`src/rtl/disp_pkg.sv`:
```
// Shared constants, state type and bus helpers for the seven-segment
// display controllers.
package disp_pkg;

    localparam int unsigned DIGITS  = 6;
    localparam int unsigned DIGIT_W = 4;
    localparam int unsigned BUS_W   = 24;

    typedef enum logic [1:0] {
        IDLE,
        LOCK,
        OPEN
    } arb_state_t;

    function automatic int unsigned bus_offset(input int unsigned idx);
        return idx * BUS_W;
    endfunction

    function automatic int unsigned dp_offset(input int unsigned idx);
        return idx * DIGITS;
    endfunction

endpackage

```
`src/rtl/disp_rr_pick.sv`:
```
// Combinational round-robin finder: first set, non-excluded request
// searching upward from last_i+1, wrapping modulo NREQ.
module disp_rr_pick #(
    parameter int unsigned NREQ = 3,
    localparam int unsigned IW  = $clog2(NREQ)
) (
    input  logic [NREQ-1:0] req_i,
    input  logic [IW-1:0]   last_i,
    input  logic [NREQ-1:0] excl_i,
    output logic            found_o,
    output logic [IW-1:0]   idx_o
);

    int unsigned cand;

    always_comb begin
        found_o = 1'b0;
        idx_o   = '0;
        cand    = 0;
        for (int unsigned k = 1; k <= NREQ; k++) begin
            cand = (32'(last_i) + k) % NREQ;
            if (!found_o && req_i[cand] && !excl_i[cand]) begin
                found_o = 1'b1;
                idx_o   = IW'(cand);
            end
        end
    end

endmodule

```
`src/rtl/seg_display_arbiter.sv`:
```
// Round-robin arbiter with minimum ownership time sharing one six-digit
// seven-segment driver among NREQ requesters.
module seg_display_arbiter
    import disp_pkg::*;
#(
    parameter int unsigned NREQ        = 3,
    parameter int unsigned HOLD_CYCLES = 50_000_000,
    parameter logic [3:0]  IDLE_DIGIT  = 4'h0
) (
    input  logic                clk,
    input  logic                rst,
    input  logic [NREQ-1:0]     req,
    input  logic [NREQ*24-1:0]  digits_in,
    input  logic [NREQ*6-1:0]   dp_in,
    output logic [NREQ-1:0]     gnt,
    output logic                busy,
    output logic [3:0]          data1,
    output logic [3:0]          data2,
    output logic [3:0]          data3,
    output logic [3:0]          data4,
    output logic [3:0]          data5,
    output logic [3:0]          data6,
    output logic [5:0]          dp
);

    localparam int unsigned IW = $clog2(NREQ);
    localparam int unsigned CW = (HOLD_CYCLES > 1) ? $clog2(HOLD_CYCLES) : 1;
    // Leaving LOCK on the edge where the counter reaches HOLD_CYCLES-1 makes
    // a contended owner keep the display exactly HOLD_CYCLES cycles.
    localparam logic [CW-1:0] LAST_LOCK =
        CW'((HOLD_CYCLES >= 2) ? HOLD_CYCLES - 2 : 0);
    localparam arb_state_t GRANT_ST = (HOLD_CYCLES <= 1) ? OPEN : LOCK;

    arb_state_t          state_q, state_d;
    logic [NREQ-1:0]     gnt_q, gnt_d;
    logic [CW-1:0]       cnt_q, cnt_d, cnt_inc;
    logic [IW-1:0]       last_q, last_d;
    logic [BUS_W-1:0]    bus_q, bus_d;
    logic [DIGITS-1:0]   dp_q, dp_d;

    logic                pick_found;
    logic [IW-1:0]       pick_idx;
    logic                owner_req;
    logic                take;

    disp_rr_pick #(.NREQ(NREQ)) u_pick (
        .req_i   (req),
        .last_i  (last_q),
        .excl_i  (gnt_q),
        .found_o (pick_found),
        .idx_o   (pick_idx)
    );

    assign owner_req = |(req & gnt_q);
    assign cnt_inc   = (cnt_q == '1) ? cnt_q : cnt_q + 1'b1;

    always_comb begin
        state_d = state_q;
        gnt_d   = gnt_q;
        cnt_d   = cnt_q;
        last_d  = last_q;
        take    = 1'b0;
        case (state_q)
            IDLE: take = pick_found;
            LOCK: begin
                if (!owner_req) begin
                    state_d = IDLE;
                    gnt_d   = '0;
                end else begin
                    cnt_d = cnt_inc;
                    if (cnt_q >= LAST_LOCK) state_d = OPEN;
                end
            end
            OPEN: begin
                if (!owner_req) begin
                    state_d = IDLE;
                    gnt_d   = '0;
                end else begin
                    take = pick_found;
                end
            end
            default: begin
                state_d = IDLE;
                gnt_d   = '0;
            end
        endcase
        if (take) begin
            state_d = GRANT_ST;
            gnt_d   = NREQ'(1) << pick_idx;
            last_d  = pick_idx;
            cnt_d   = '0;
        end
    end

    always_comb begin
        bus_d = {DIGITS{IDLE_DIGIT}};
        dp_d  = '0;
        for (int unsigned i = 0; i < NREQ; i++) begin
            if (gnt_d[i]) begin
                bus_d = digits_in[bus_offset(i) +: BUS_W];
                dp_d  = dp_in[dp_offset(i) +: DIGITS];
            end
        end
    end

    always_ff @(posedge clk or posedge rst) begin
        if (rst) begin
            state_q <= IDLE;
            gnt_q   <= '0;
            cnt_q   <= '0;
            last_q  <= IW'(NREQ - 1);
            bus_q   <= {DIGITS{IDLE_DIGIT}};
            dp_q    <= '0;
        end else begin
            state_q <= state_d;
            gnt_q   <= gnt_d;
            cnt_q   <= cnt_d;
            last_q  <= last_d;
            bus_q   <= bus_d;
            dp_q    <= dp_d;
        end
    end

    assign gnt   = gnt_q;
    assign busy  = |gnt_q;
    assign data1 = bus_q[ 3: 0];
    assign data2 = bus_q[ 7: 4];
    assign data3 = bus_q[11: 8];
    assign data4 = bus_q[15:12];
    assign data5 = bus_q[19:16];
    assign data6 = bus_q[23:20];
    assign dp    = dp_q;

endmodule

```
`config.mk`:
```
export PLATFORM = asap7
export DESIGN_NAME = seg_display_arbiter
export DESIGN_NICKNAME = d
export VERILOG_FILES = /design/src/rtl/disp_pkg.sv /design/src/rtl/disp_rr_pick.sv /design/src/rtl/seg_display_arbiter.sv
export SDC_FILE = /design/constraint.sdc
export NUM_CORES = 1
export LEC_CHECK = 0
export BUFFER_PORTS_ARGS = -buffer_cell BUFx2_ASAP7_75t_R
export CAP_MARGIN = 10
export CORE_ASPECT_RATIO = 1.25
export CORE_MARGIN = 1
export CORE_UTILIZATION = 45
export CORNER = TC
export CTS_CLUSTER_DIAMETER = 15
export DETAILED_ROUTE_END_ITERATION = 8
export GPL_TIMING_DRIVEN = 1
export PLACE_DENSITY_LB_ADDON = 0.12
export SLEW_MARGIN = 0
export SYNTH_ARGS = -nofsm -noshare
export SYNTH_HDL_FRONTEND = slang
export SYNTH_SLANG_ARGS = --single-unit
```
`constraint.sdc`:
```
# times in ps, capacitances in fF
create_clock -name clk -period 440 [get_ports clk]
set_clock_uncertainty 20 [all_clocks]
set_input_delay 88 -clock clk [delete_from_list [all_inputs] [get_ports clk]]
set_output_delay 88 -clock clk [all_outputs]
set_load 5 [all_outputs]
```
==> Implementation_results.wiki, run 1 <==
{| class="wikitable"
! Metric !! Value
|-
| Tightest Hold Check Type || primary input to register
|-
| Ordered list of cells on the worst path || OR4x2 > OR3x1 > OR5x2 > NAND2x2 > OR3x2 > OR3x2 > AND3x2
|-
| Largest family of logic cells by synthesized area || compound AO/OA/AOI/OAI gates
|-
| Wire length reported by the detailed router || 1360 um
|-
| Complex-gate fraction of the synthesized area || 0.301
|-
| Critical-path cell with the highest stage delay || DFFASRHQNx1
|-
| Most used cell along the critical path || OR3x2
|-
| Largest net degree at the start of global routing || 57
|-
| Power density over cell area || 14600 nW/um2
|-
| Seq. cell area || 23.9 um2
|-
| Number of buffers created by CTS || 9
|-
| Final Net Count || 673
|-
| Remaining antenna violation count || 0
|-
| Finished layout cell area || 73.7 um2
|-
| Chip Width || 12.2 um
|-
| Sequential fraction of design power || 0.222
|-
| Routed length on M2 || 416 um
|-
| Most used flip-flop cell after synthesis || DFFASRHQNx1
|-
| Final period demand of the worst path || 403 ps
|-
| Drc violations || 0
|-
| Cell area after placement || 71.8 um2
|-
| Proportion of layout cells with a drive suffix above 1 || 0.479
|-
| Syn Inst Count || 393
|-
| TritonCTS clock tree || done
|-
| Vias in the first global route || 4670
|-
| Clock root buffer || BUFx4
|-
| M4 WL || 138 um
|-
| Post-cts resize count || 0
|-
| Most used cells in the layout excluding fill and tap cells || BUFx2, DFFASRHQNx1, TIEHIx1, INVx1, OA21x2
|-
| Simple-gate area share of the yosys netlist || 0.179
|-
| Top achievable clock speed || 2480 MHz
|-
| Most frequent standard cell in the layout excluding fill and tap cells || BUFx2
|-
| Final core utilization || 0.588
|-
| Yosys reg bits || 63
|-
| Fin Hold WS || 24.4 ps
|-
| Cells after DPL || 659
|-
| ANT cells || 0
|-
| Post-DP HPWL || 1020 um
|-
| Final number of hold-violating endpoints || 0
|-
| Pwr Total || 1.08 mW
|-
| Combinational share of power || 0.652
|-
| Count of different cell masters after synthesis || 47
|-
| Clock slew seen by the registers of the worst setup and hold paths || 22 ps
|-
| Vertical die dimension || 14.7 um
|-
| Max cap viols || 0
|-
| CTS Hold Bufs || 0
|-
| Critical path's largest stage delay || 78 ps
|-
| Worst Setup End Kind || register
|-
| Total negative slack || 0 ps
|-
| Number of setup violations in the final report || 0
|-
| Clock Power Share || 0.126
|-
| RSZ-0062 raised after global routing || no
|-
| Final WS setup || 36.7 ps
|-
| Post-CTS setup buffer count || 0
|-
| Element type at the critical path start || register
|-
| Share of synthesized flip-flops with an asynchronous set or reset || 1.00
|-
| Max-Slew Margin vs Limit || 0.575
|-
| Area of the core || 125 um2
|-
| Worst setup path class || register to register
|-
| Layout area overhead || 26.9%
|-
| Switching part of the total power || 0.423
|-
| Post-synthesis adder-cell area fraction || 0
|-
| Routed via count divided by cell count || 6.88
|-
| Die Area || 179 um2
|-
| Global-route wire length before repair || 2170 um
|-
| M3 layer wire length in the routed design || 694 um
|-
| # IOs || 129
|-
| Buffers from clock root to sink, at most || 2
|-
| Count of input and output buffers || 128
|-
| Post-Place Setup Slack || 27.1 ps
|-
| Internal power || 622 uW
|-
| Worst path arrival time || 427 ps
|-
| Combined global-route utilization of all metal layers || 0.0945
|-
| Clock Sink Count || 63
|-
| Fill cell total of the finished layout || 728
|-
| Routability congestion estimate from global placement || 0.533
|-
| H-tree levels || 3
|-
| Detailed-route via count || 4643
|-
| Final period util || 0.917
|-
| Wire length per cell || 2.02 um
|-
| Biggest fanout along the worst timing path || 12
|-
| Max rail drop VDD || 4.44 mV
|-
| Mapped Area || 58.1 um2
|-
| Slew @ Worst Pin || 136 ps
|-
| Standby leakage power || 52.6 nW
|-
| Status || finished clean
|-
| DR iter-0 viols || 189
|-
| Synthesis Warnings || 1
|-
| Share of the synthesized netlist area taken by xor and xnor gates || 0.0266
|-
| Pre-antenna DRT Iters || 6
|-
| Post-synthesis average cell area || 0.148 um2
|-
| Aggregate global routing overflow || 0
|-
| Starting Density || 0.463
|-
| Switching power total || 456 uW
|-
| Number of core rows || 46
|-
| Required time at the worst-slack endpoint || 464 ps
|-
| Area of the multi-input gates || 29.4 um2
|-
| Final-report max-slew violation count || 0
|-
| Final Non-Filler Cells || 675
|-
| Proportion of synthesized chip area in sequential cells || 0.411
|-
| Clock latency at the later pin of the worst-skew pair || 61 ps
|}
[routing by layer]
| layer | GRT usage | vias up |
|---|---|---|
| M1 | - | 1764 |
| M2 | 0.177 | 2431 |
| M3 | 0.203 | 351 |
| M4 | 0.0323 | 95 |
| M5 | 0.0494 | 2 |
| M6 | 0 | 0 |
| M7 | 0 | - |
[power by group through the flow]
stage               Clock (mW)  Sequential (mW)  Combinational (mW)
detailed placement           0            0.244               0.707
global route             0.144            0.242               0.735
CTS                      0.138            0.240               0.707
global placement             0            0.243               0.698
floorplan                    0            0.240               0.607
finish                   0.136            0.239               0.703
[final timing paths]
| kind | startpoint | endpoint | slack, ps | depth (start not counted) |
|---|---|---|---|---|
| setup / recovery | cnt_q[12]$_DFFE_PP0P_ | cnt_q[22]$_DFFE_PP0P_ | 37 | 7 |
| hold / removal | digits_in[57] | bus_q[9]$_DFF_PP0_ | 24 | 2 |
| setup reg to reg | cnt_q[12]$_DFFE_PP0P_ | cnt_q[22]$_DFFE_PP0P_ | 37 | 7 |
| hold reg to reg | cnt_q[23]$_DFFE_PP0P_ | cnt_q[23]$_DFFE_PP0P_ | 42 | 1 |
| max in group asynchronous | rst | cnt_q[4]$_DFFE_PP0P_ | 270 | 3 |
| min in group asynchronous | rst | cnt_q[8]$_DFFE_PP0P_ | 34 | 2 |
[synth_stat cells (2+ instances only)]
library cell,count,area share
AND4x1,31,0.054
AO21x1,8,0.012
AND2x2,11,0.017
AO22x1,5,0.011
BUFx2,26,0.033
OA22x2,2,0.0050
OR2x4,3,0.0060
BUFx3,5,0.0075
DFFASRHQNx1,63,0.41
AO221x1,32,0.080
OR3x1,6,0.0090
OR4x2,5,0.010
NOR2x1,3,0.0045
AO22x2,25,0.063
OR5x2,2,0.0045
AOI21x1,5,0.010
NAND2x1,3,0.0045
OAI21x1,12,0.024
OR2x2,3,0.0045
INVx1,45,0.034
BUFx6f,2,0.0050
OA21x2,39,0.069
OR3x2,5,0.0088
XOR2x1,6,0.018
INVx2,3,0.0030
AND2x4,5,0.013
OR4x1,3,0.0053
AND3x1,13,0.020
OA211x2,4,0.0080
[registers in the layout (all words and copies together), names as in the netlist]
signal,cells
dp,6
cnt_q,26
bus_q,24
gnt,3
state_q,2
last_q,2
[cells by family (layout without fill, tap and decap cells)]
kind of cell           after synthesis  count (layout)
buffers and inverters               81             209
AO/OA/AOI/OAI                      139             139
other                                1              63
flip-flops                          63              63
AND/OR/NAND/NOR                    100             100
XOR/XNOR                             9               9
[critical path: cells and delay by family, from the launching register on]
kind	cells	cell delay [ps]
flops	1	78
simple gates	7	284
[final cells by class]
class,instances,area share
Clock buffer,15,0.0247
Clock inverter,1,0.00119
Inverter,48,0.0293
Multi-Input combinational cell,248,0.399
Sequential cell,63,0.324
Tap cell,92,0.0364
Tie cell,63,0.0374
Timing Repair Buffer,145,0.148
No activity file was read; power rests on OpenSTA's default activity.
==> run 2, diff against run 1 <==
Settings changed: CELL_PAD_IN_SITES_DETAIL_PLACEMENT set to 1, CELL_PAD_IN_SITES_GLOBAL_PLACEMENT set to 1, CORE_UTILIZATION 45 to 42.
==> run 2 against run 1 <==
Against the previous run:
- largest cell class unchanged
- clock power grew 4%
- design area grew 0.67%
- clock-buffer cell count is the same
==> Implementation_results.wiki, run 2 (synthesis results as in run 1) <==
{| class="wikitable"
! Metric !! Value
|-
| Final core utilization || 0.547 (-0.0412)
|-
| Power density over cell area || 14800 nW/um2 (+1.1%)
|-
| Number of setup violations in the final report || 0 (unchanged)
|-
| M3 layer wire length in the routed design || 788 um (+14%)
|-
| Routability congestion estimate from global placement || 0.548 (+2.7%)
|-
| CTS Hold Bufs || 0 (unchanged)
|-
| Top achievable clock speed || 2490 MHz (+0.30%)
|-
| Final Net Count || 675 (+0.30%)
|-
| M4 WL || 118 um (-14%)
|-
| Biggest fanout along the worst timing path || 31 (+19)
|-
| Final period util || 0.914 (-0.00277)
|-
| Worst setup path class || register to register
|-
| Register bank with the most flops || cnt_q
|-
| Ordered list of cells on the worst path || INVx1 > AO21x1 > OA211x2 > OA33x2 > OA22x2 > OA21x2 > AO22x2
|-
| Post-CTS setup buffer count || 0 (unchanged)
|-
| # IOs || 129 (unchanged)
|-
| Routed length on M2 || 461 um (+11%)
|-
| ANT cells || 0 (unchanged)
|-
| Max-Slew Margin vs Limit || 0.621 (+0.0461)
|-
| Vias in the first global route || 4865 (+4.2%)
|-
| Max cap viols || 0 (unchanged)
|-
| Status || finished clean
|-
| Number of buffers created by CTS || 9 (unchanged)
|-
| Pre-antenna DRT Iters || 4 (-2)
|-
| Critical path's largest stage delay || 78 ps (about the same)
|-
| Clock slew seen by the registers of the worst setup and hold paths || 21 ps (about the same)
|-
| Remaining antenna violation count || 0 (unchanged)
|-
| Total negative slack || 0 ps (unchanged)
|-
| Wire length per cell || 2.17 um (+7.4%)
|-
| Combined global-route utilization of all metal layers || 0.0967 (+0.00222)
|-
| RSZ-0062 raised after global routing || no
|-
| Final-report max-slew violation count || 0 (unchanged)
|-
| Element type at the critical path start || register
|-
| Die Area || 190 um2 (+6.0%)
|-
| Critical-path cell with the highest stage delay || DFFASRHQNx1
|-
| Tightest Hold Check Type || primary input to register
|-
| Final period demand of the worst path || 402 ps (-1.22 ps)
|-
| Buffers from clock root to sink, at most || 2 (unchanged)
|-
| Post-DP HPWL || 1130 um (+10%)
|-
| Count of input and output buffers || 128 (unchanged)
|-
| Area of the core || 136 um2 (+8.3%)
|-
| Standby leakage power || 53.3 nW (+1.3%)
|-
| Post-cts resize count || 0 (unchanged)
|-
| H-tree levels || 3 (unchanged)
|-
| TritonCTS clock tree || done
|-
| Chip Width || 12.5 um (+2.9%)
|-
| Clock root buffer || BUFx4
|-
| Worst path arrival time || 438 ps (+11 ps)
|-
| Proportion of layout cells with a drive suffix above 1 || 0.480 (+0.00178)
|-
| Detailed-route via count || 4675 (+0.69%)
|-
| Clock latency at the later pin of the worst-skew pair || 62 ps (about the same)
|-
| Routed via count divided by cell count || 6.86 (-0.20%)
|-
| Crit path buffers/inverters || 1 (+1)
|-
| Max rail drop VDD || 4.49 mV (+1.1%)
|-
| Global-route wire length before repair || 2310 um (+6.4%)
|-
| Largest delay share family, worst path || compound AO/OA/AOI/OAI gates
|-
| DR iter-0 viols || 131 (-31%)
|-
| Final number of hold-violating endpoints || 0 (unchanged)
|-
| Number of core rows || 48 (+4.3%)
|-
| Required time at the worst-slack endpoint || 476 ps (+12 ps)
|-
| Aggregate global routing overflow || 0 (unchanged)
|-
| Vertical die dimension || 15.1 um (+3.0%)
|-
| Drc violations || 0 (unchanged)
|-
| Slew @ Worst Pin || 121 ps (-14.7 ps)
|-
| Most frequent standard cell in the layout excluding fill and tap cells || BUFx2
|-
| Largest net degree at the start of global routing || 48 (-16%)
|-
| Clock Sink Count || 63 (unchanged)
|-
| Most used cells in the layout excluding fill and tap cells || BUFx2, DFFASRHQNx1, TIEHIx1, INVx1, OA21x2
|-
| Layout area overhead || 27.8%
|-
| Worst Setup End Kind || register
|-
| Starting Density || 0.428 (-0.0353)
|-
| Wire length reported by the detailed router || 1480 um (+8.4%)
|-
| Flip-flop count of the largest register, all copies and words added || 26 (unchanged)
|}
## run 2: worst paths after layout
check                                             end  cells after the start  slack [ps]             startpoint
worst max-delay path              bus_q[12]$_DFF_PP0_                      7          38  last_q[0]$_DFFE_PP0P_
worst min-delay path              bus_q[19]$_DFF_PP0_                      2          25          digits_in[67]
worst max register to register    bus_q[12]$_DFF_PP0_                      7          38  last_q[0]$_DFFE_PP0P_
worst min register to register  cnt_q[23]$_DFFE_PP0P_                      1          43  cnt_q[23]$_DFFE_PP0P_
max in group asynchronous         bus_q[17]$_DFF_PP0_                      3         280                    rst
min in group asynchronous          bus_q[8]$_DFF_PP0_                      2          29                    rst
## run 2: power by group
group	internal [mW]	switching [mW]	leakage, nW
clock	0.0813	0.0606	2.55
combinational	0.337	0.379	40.8
sequential	0.215	0.0247	9.94
total	0.633	0.465	53.3
## run 2: metal layers
layer	track usage	up-vias	part of all wire
M3	0.214	266	0.53
M5	0.0466	0	0.074
M4	0.0366	84	0.080
M2	0.172	2557	0.31
M7	0	-	0
M1	-	1768	-
M6	0	0	0
## run 2: through the flow
step,total power [mW],setup WS [ps],instance area (um2),std cells,hold slack [ps]
6_report,1.10,37.9,74.2,681,24.7
5_1_grt,1.14,28.4,74.2,681,19.4
4_1_cts,1.10,38.6,74.2,681,22.4
3_5_place_dp,0.961,25.5,72.2,665,42.1
3_3_place_gp,0.951,28.5,72.2,665,41.0
2_1_floorplan,0.847,61.8,60.8,455,39.1
## run 2: area by class of cell
class,instances,area (um2)
clock buffers,15,1.92
clock inverters,1,0.0729
fillers,968,61.5
inverters,48,2.16
multi-input cells,248,29.4
flip-flops and latches,63,23.9
well taps,96,2.80
tie cells,63,2.76
repair buffers,147,11.2
## run 2: worst register-to-register path: cells and delay by family, from the launching register on
| family | cells | stage delay [ps] |
|---|---|---|
| buffers and inverters | 1 | 34 |
| flip-flops | 1 | 78 |
| AO/OA/AOI/OAI | 6 | 264 |
==> run 3, diff against run 2 <==
Settings changed: BUFFER_PORTS_ARGS -buffer_cell BUFx2_ASAP7_75t_R to -buffer_cell BUFx4_ASAP7_75t_R.
==> run 3 against run 2 <==
Against the previous run:
- sequential cell count stayed put
- via count is 2.5% higher
- critical endpoint is now bus_q[10]$_DFF_PP0_
- largest power group unchanged
- sequential share of layout area is 1.5 points lower
==> Implementation_results.wiki, run 3 (synthesis results as in run 1) <==
{| class="wikitable"
! Metric !! Value
|-
| Number of buffers created by CTS || 9 (unchanged)
|-
| Register bank with the most flops || cnt_q
|-
| # IOs || 129 (unchanged)
|-
| Post-cts resize count || 0 (unchanged)
|-
| Fill cell total of the finished layout || 961 (-0.72%)
|-
| Drc violations || 0 (unchanged)
|-
| Wire length per cell || 2.22 um (+2.2%)
|-
| Combined global-route utilization of all metal layers || 0.0996 (+0.00296)
|-
| Buffers from clock root to sink, at most || 2 (unchanged)
|-
| Fin Hold WS || 31.4 ps (+6.73 ps)
|-
| Worst Setup End Kind || register
|-
| Post-DP HPWL || 1150 um (+2.4%)
|-
| Final number of hold-violating endpoints || 0 (unchanged)
|-
| Status || finished clean
|-
| M3 layer wire length in the routed design || 806 um (+2.3%)
|-
| Routed via count divided by cell count || 7.03 (+2.4%)
|-
| Worst-case register-to-register setup slack || 34 ps (-4 ps)
|-
| Max-Slew Margin vs Limit || 0.436 (-0.185)
|-
| Flip-flop count of the largest register, all copies and words added || 26 (unchanged)
|-
| Launching instance or port of the critical path || last_q[0]$_DFFE_PP0P_
|-
| Proportion of layout cells with a drive suffix above 1 || 0.481 (+0.000887)
|-
| Max rail drop VDD || 5.33 mV (+19%)
|-
| Tightest Hold Check Type || primary input to register
|-
| Worst path arrival time || 430 ps (-8 ps)
|-
| Number of setup violations in the final report || 0 (unchanged)
|-
| Routed length on M2 || 448 um (-2.8%)
|-
| Number of cells on the worst reg-to-reg path || 8 (+1)
|-
| Detailed-route via count || 4794 (+2.5%)
|-
| Aggregate global routing overflow || 0 (unchanged)
|-
| Biggest fanout along the worst timing path || 27 (-13%)
|-
| Pre-antenna DRT Iters || 4 (unchanged)
|-
| Most used cells in the layout excluding fill and tap cells || BUFx4, DFFASRHQNx1, TIEHIx1, INVx1, OA21x2
|-
| Vertical die dimension || 15.1 um (unchanged)
|-
| Total negative slack || 0 ps (unchanged)
|-
| H-tree levels || 3 (unchanged)
|-
| Clock slew seen by the registers of the worst setup and hold paths || 22 ps (about the same)
|-
| Most frequent standard cell in the layout excluding fill and tap cells || BUFx4
|-
| M4 WL || 128 um (+8.5%)
|-
| Final period util || 0.923 (+0.00896)
|-
| Clock root buffer || BUFx4
|-
| Final-report max-slew violation count || 0 (unchanged)
|-
| Area of the core || 136 um2 (unchanged)
|-
| Reg-to-Reg End || bus_q[10]$_DFF_PP0_
|-
| Global-route wire length before repair || 2380 um (+2.8%)
|-
| Chip Width || 12.5 um (unchanged)
|-
| Die Area || 190 um2 (unchanged)
|-
| Worst setup path class || register to register
|-
| Wire length reported by the detailed router || 1510 um (+2.4%)
|-
| Post-CTS setup buffer count || 0 (unchanged)
|-
| RSZ-0062 raised after global routing || no
|-
| Slew @ Worst Pin || 180 ps (+59.2 ps)
|-
| Starting Density || 0.428 (unchanged)
|-
| Standby leakage power || 60.0 nW (+13%)
|-
| Final Net Count || 676 (+0.15%)
|-
| ANT cells || 0 (unchanged)
|-
| Largest net degree at the start of global routing || 40 (-17%)
|-
| Critical path capture point || bus_q[10]$_DFF_PP0_
|-
| Clock Sink Count || 63 (unchanged)
|-
| Count of input and output buffers || 128 (unchanged)
|-
| Remaining antenna violation count || 0 (unchanged)
|-
| Clock latency at the later pin of the worst-skew pair || 62 ps (about the same)
|-
| Routability congestion estimate from global placement || 0.549 (+0.27%)
|-
| Layout area overhead || 34.1%
|-
| Power density over cell area || 14400 nW/um2 (-2.4%)
|-
| Top achievable clock speed || 2460 MHz (-0.97%)
|-
| Element type at the critical path start || register
|-
| DR iter-0 viols || 138 (+5.3%)
|-
| Max cap viols || 0 (unchanged)
|-
| Required time at the worst-slack endpoint || 464 ps (-12 ps)
|-
| CTS Hold Bufs || 0 (unchanged)
|-
| Final period demand of the worst path || 406 ps (+3.94 ps)
|-
| Vias in the first global route || 4920 (+1.1%)
|-
| Worst reg2reg startpoint || last_q[0]$_DFFE_PP0P_
|-
| TritonCTS clock tree || done
|-
| Number of core rows || 48 (unchanged)
|}
==> run 3: cell count changes in the layout (fill, tap and decap cells not counted), sizes merged <==
cell and change:
INV +1
==> run 3: layout make-up <==
cell class / instances / area (um2) / share of cell area
multi-input cells: 248 / 29.4 / 0.378
clock inverters: 2 / 0.160 / 0.00206
well taps: 96 / 2.80 / 0.0359
clock buffers: 14 / 1.52 / 0.0195
inverters: 48 / 2.16 / 0.0277
flip-flops and latches: 63 / 23.9 / 0.307
repair buffers: 148 / 15.2 / 0.195
tie cells: 63 / 2.76 / 0.0354
==> run 3: metrics by stage <==
stage,instance area (um2),cells,utilization,power [mW],setup WS (ps)
after floorplan,60.8,455,-,0.847,61.8
after global placement,76.2,666,0.561,0.996,35.9
after detailed placement,76.2,666,0.561,1.01,29.0
after CTS,77.9,682,0.574,1.13,36.7
after global routing,77.9,682,0.574,1.16,28.1
final,77.9,682,0.574,1.12,34.0
==> run 3: critical path, stage by stage, from the launching register on <==
cell and delay [ps]:
DFFASRHQNx1 79, INVx1 37, AO221x1 33, AO21x1 28, OA21x2 45, AND3x1 43, BUFx6f 30, AO221x1 37
AO22x2 22
==> run 3: layer usage <==
metal / global-route usage / vias up / part of all wire
M1: - / 1769 / -
M2: 0.175 / 2599 / 0.30
M3: 0.220 / 318 / 0.53
M4: 0.0357 / 98 / 0.085
M5: 0.0528 / 6 / 0.085
M6: 0 / 4 / 0
M7: 0 / - / 0
==> run 3: power by group <==
part | internal (mW) | switching [mW]
registers | 0.215 | 0.0254
logic | 0.378 | 0.382
clock network | 0.0622 | 0.0611
total | 0.656 | 0.468
==> run 3: worst min path at each step <==
stage / startpoint / to / slack, ps / depth (start not counted)
global route: digits_in[67] / bus_q[19]$_DFF_PP0_ / 27 / 2
global placement: cnt_q[23]$_DFFE_PP0P_ / cnt_q[23]$_DFFE_PP0P_ / 42 / 1
finish: digits_in[67] / bus_q[19]$_DFF_PP0_ / 31 / 2
CTS: digits_in[67] / bus_q[19]$_DFF_PP0_ / 31 / 2
floorplan: cnt_q[23]$_DFFE_PP0P_ / cnt_q[23]$_DFFE_PP0P_ / 39 / 1
detailed placement: cnt_q[23]$_DFFE_PP0P_ / cnt_q[23]$_DFFE_PP0P_ / 45 / 1
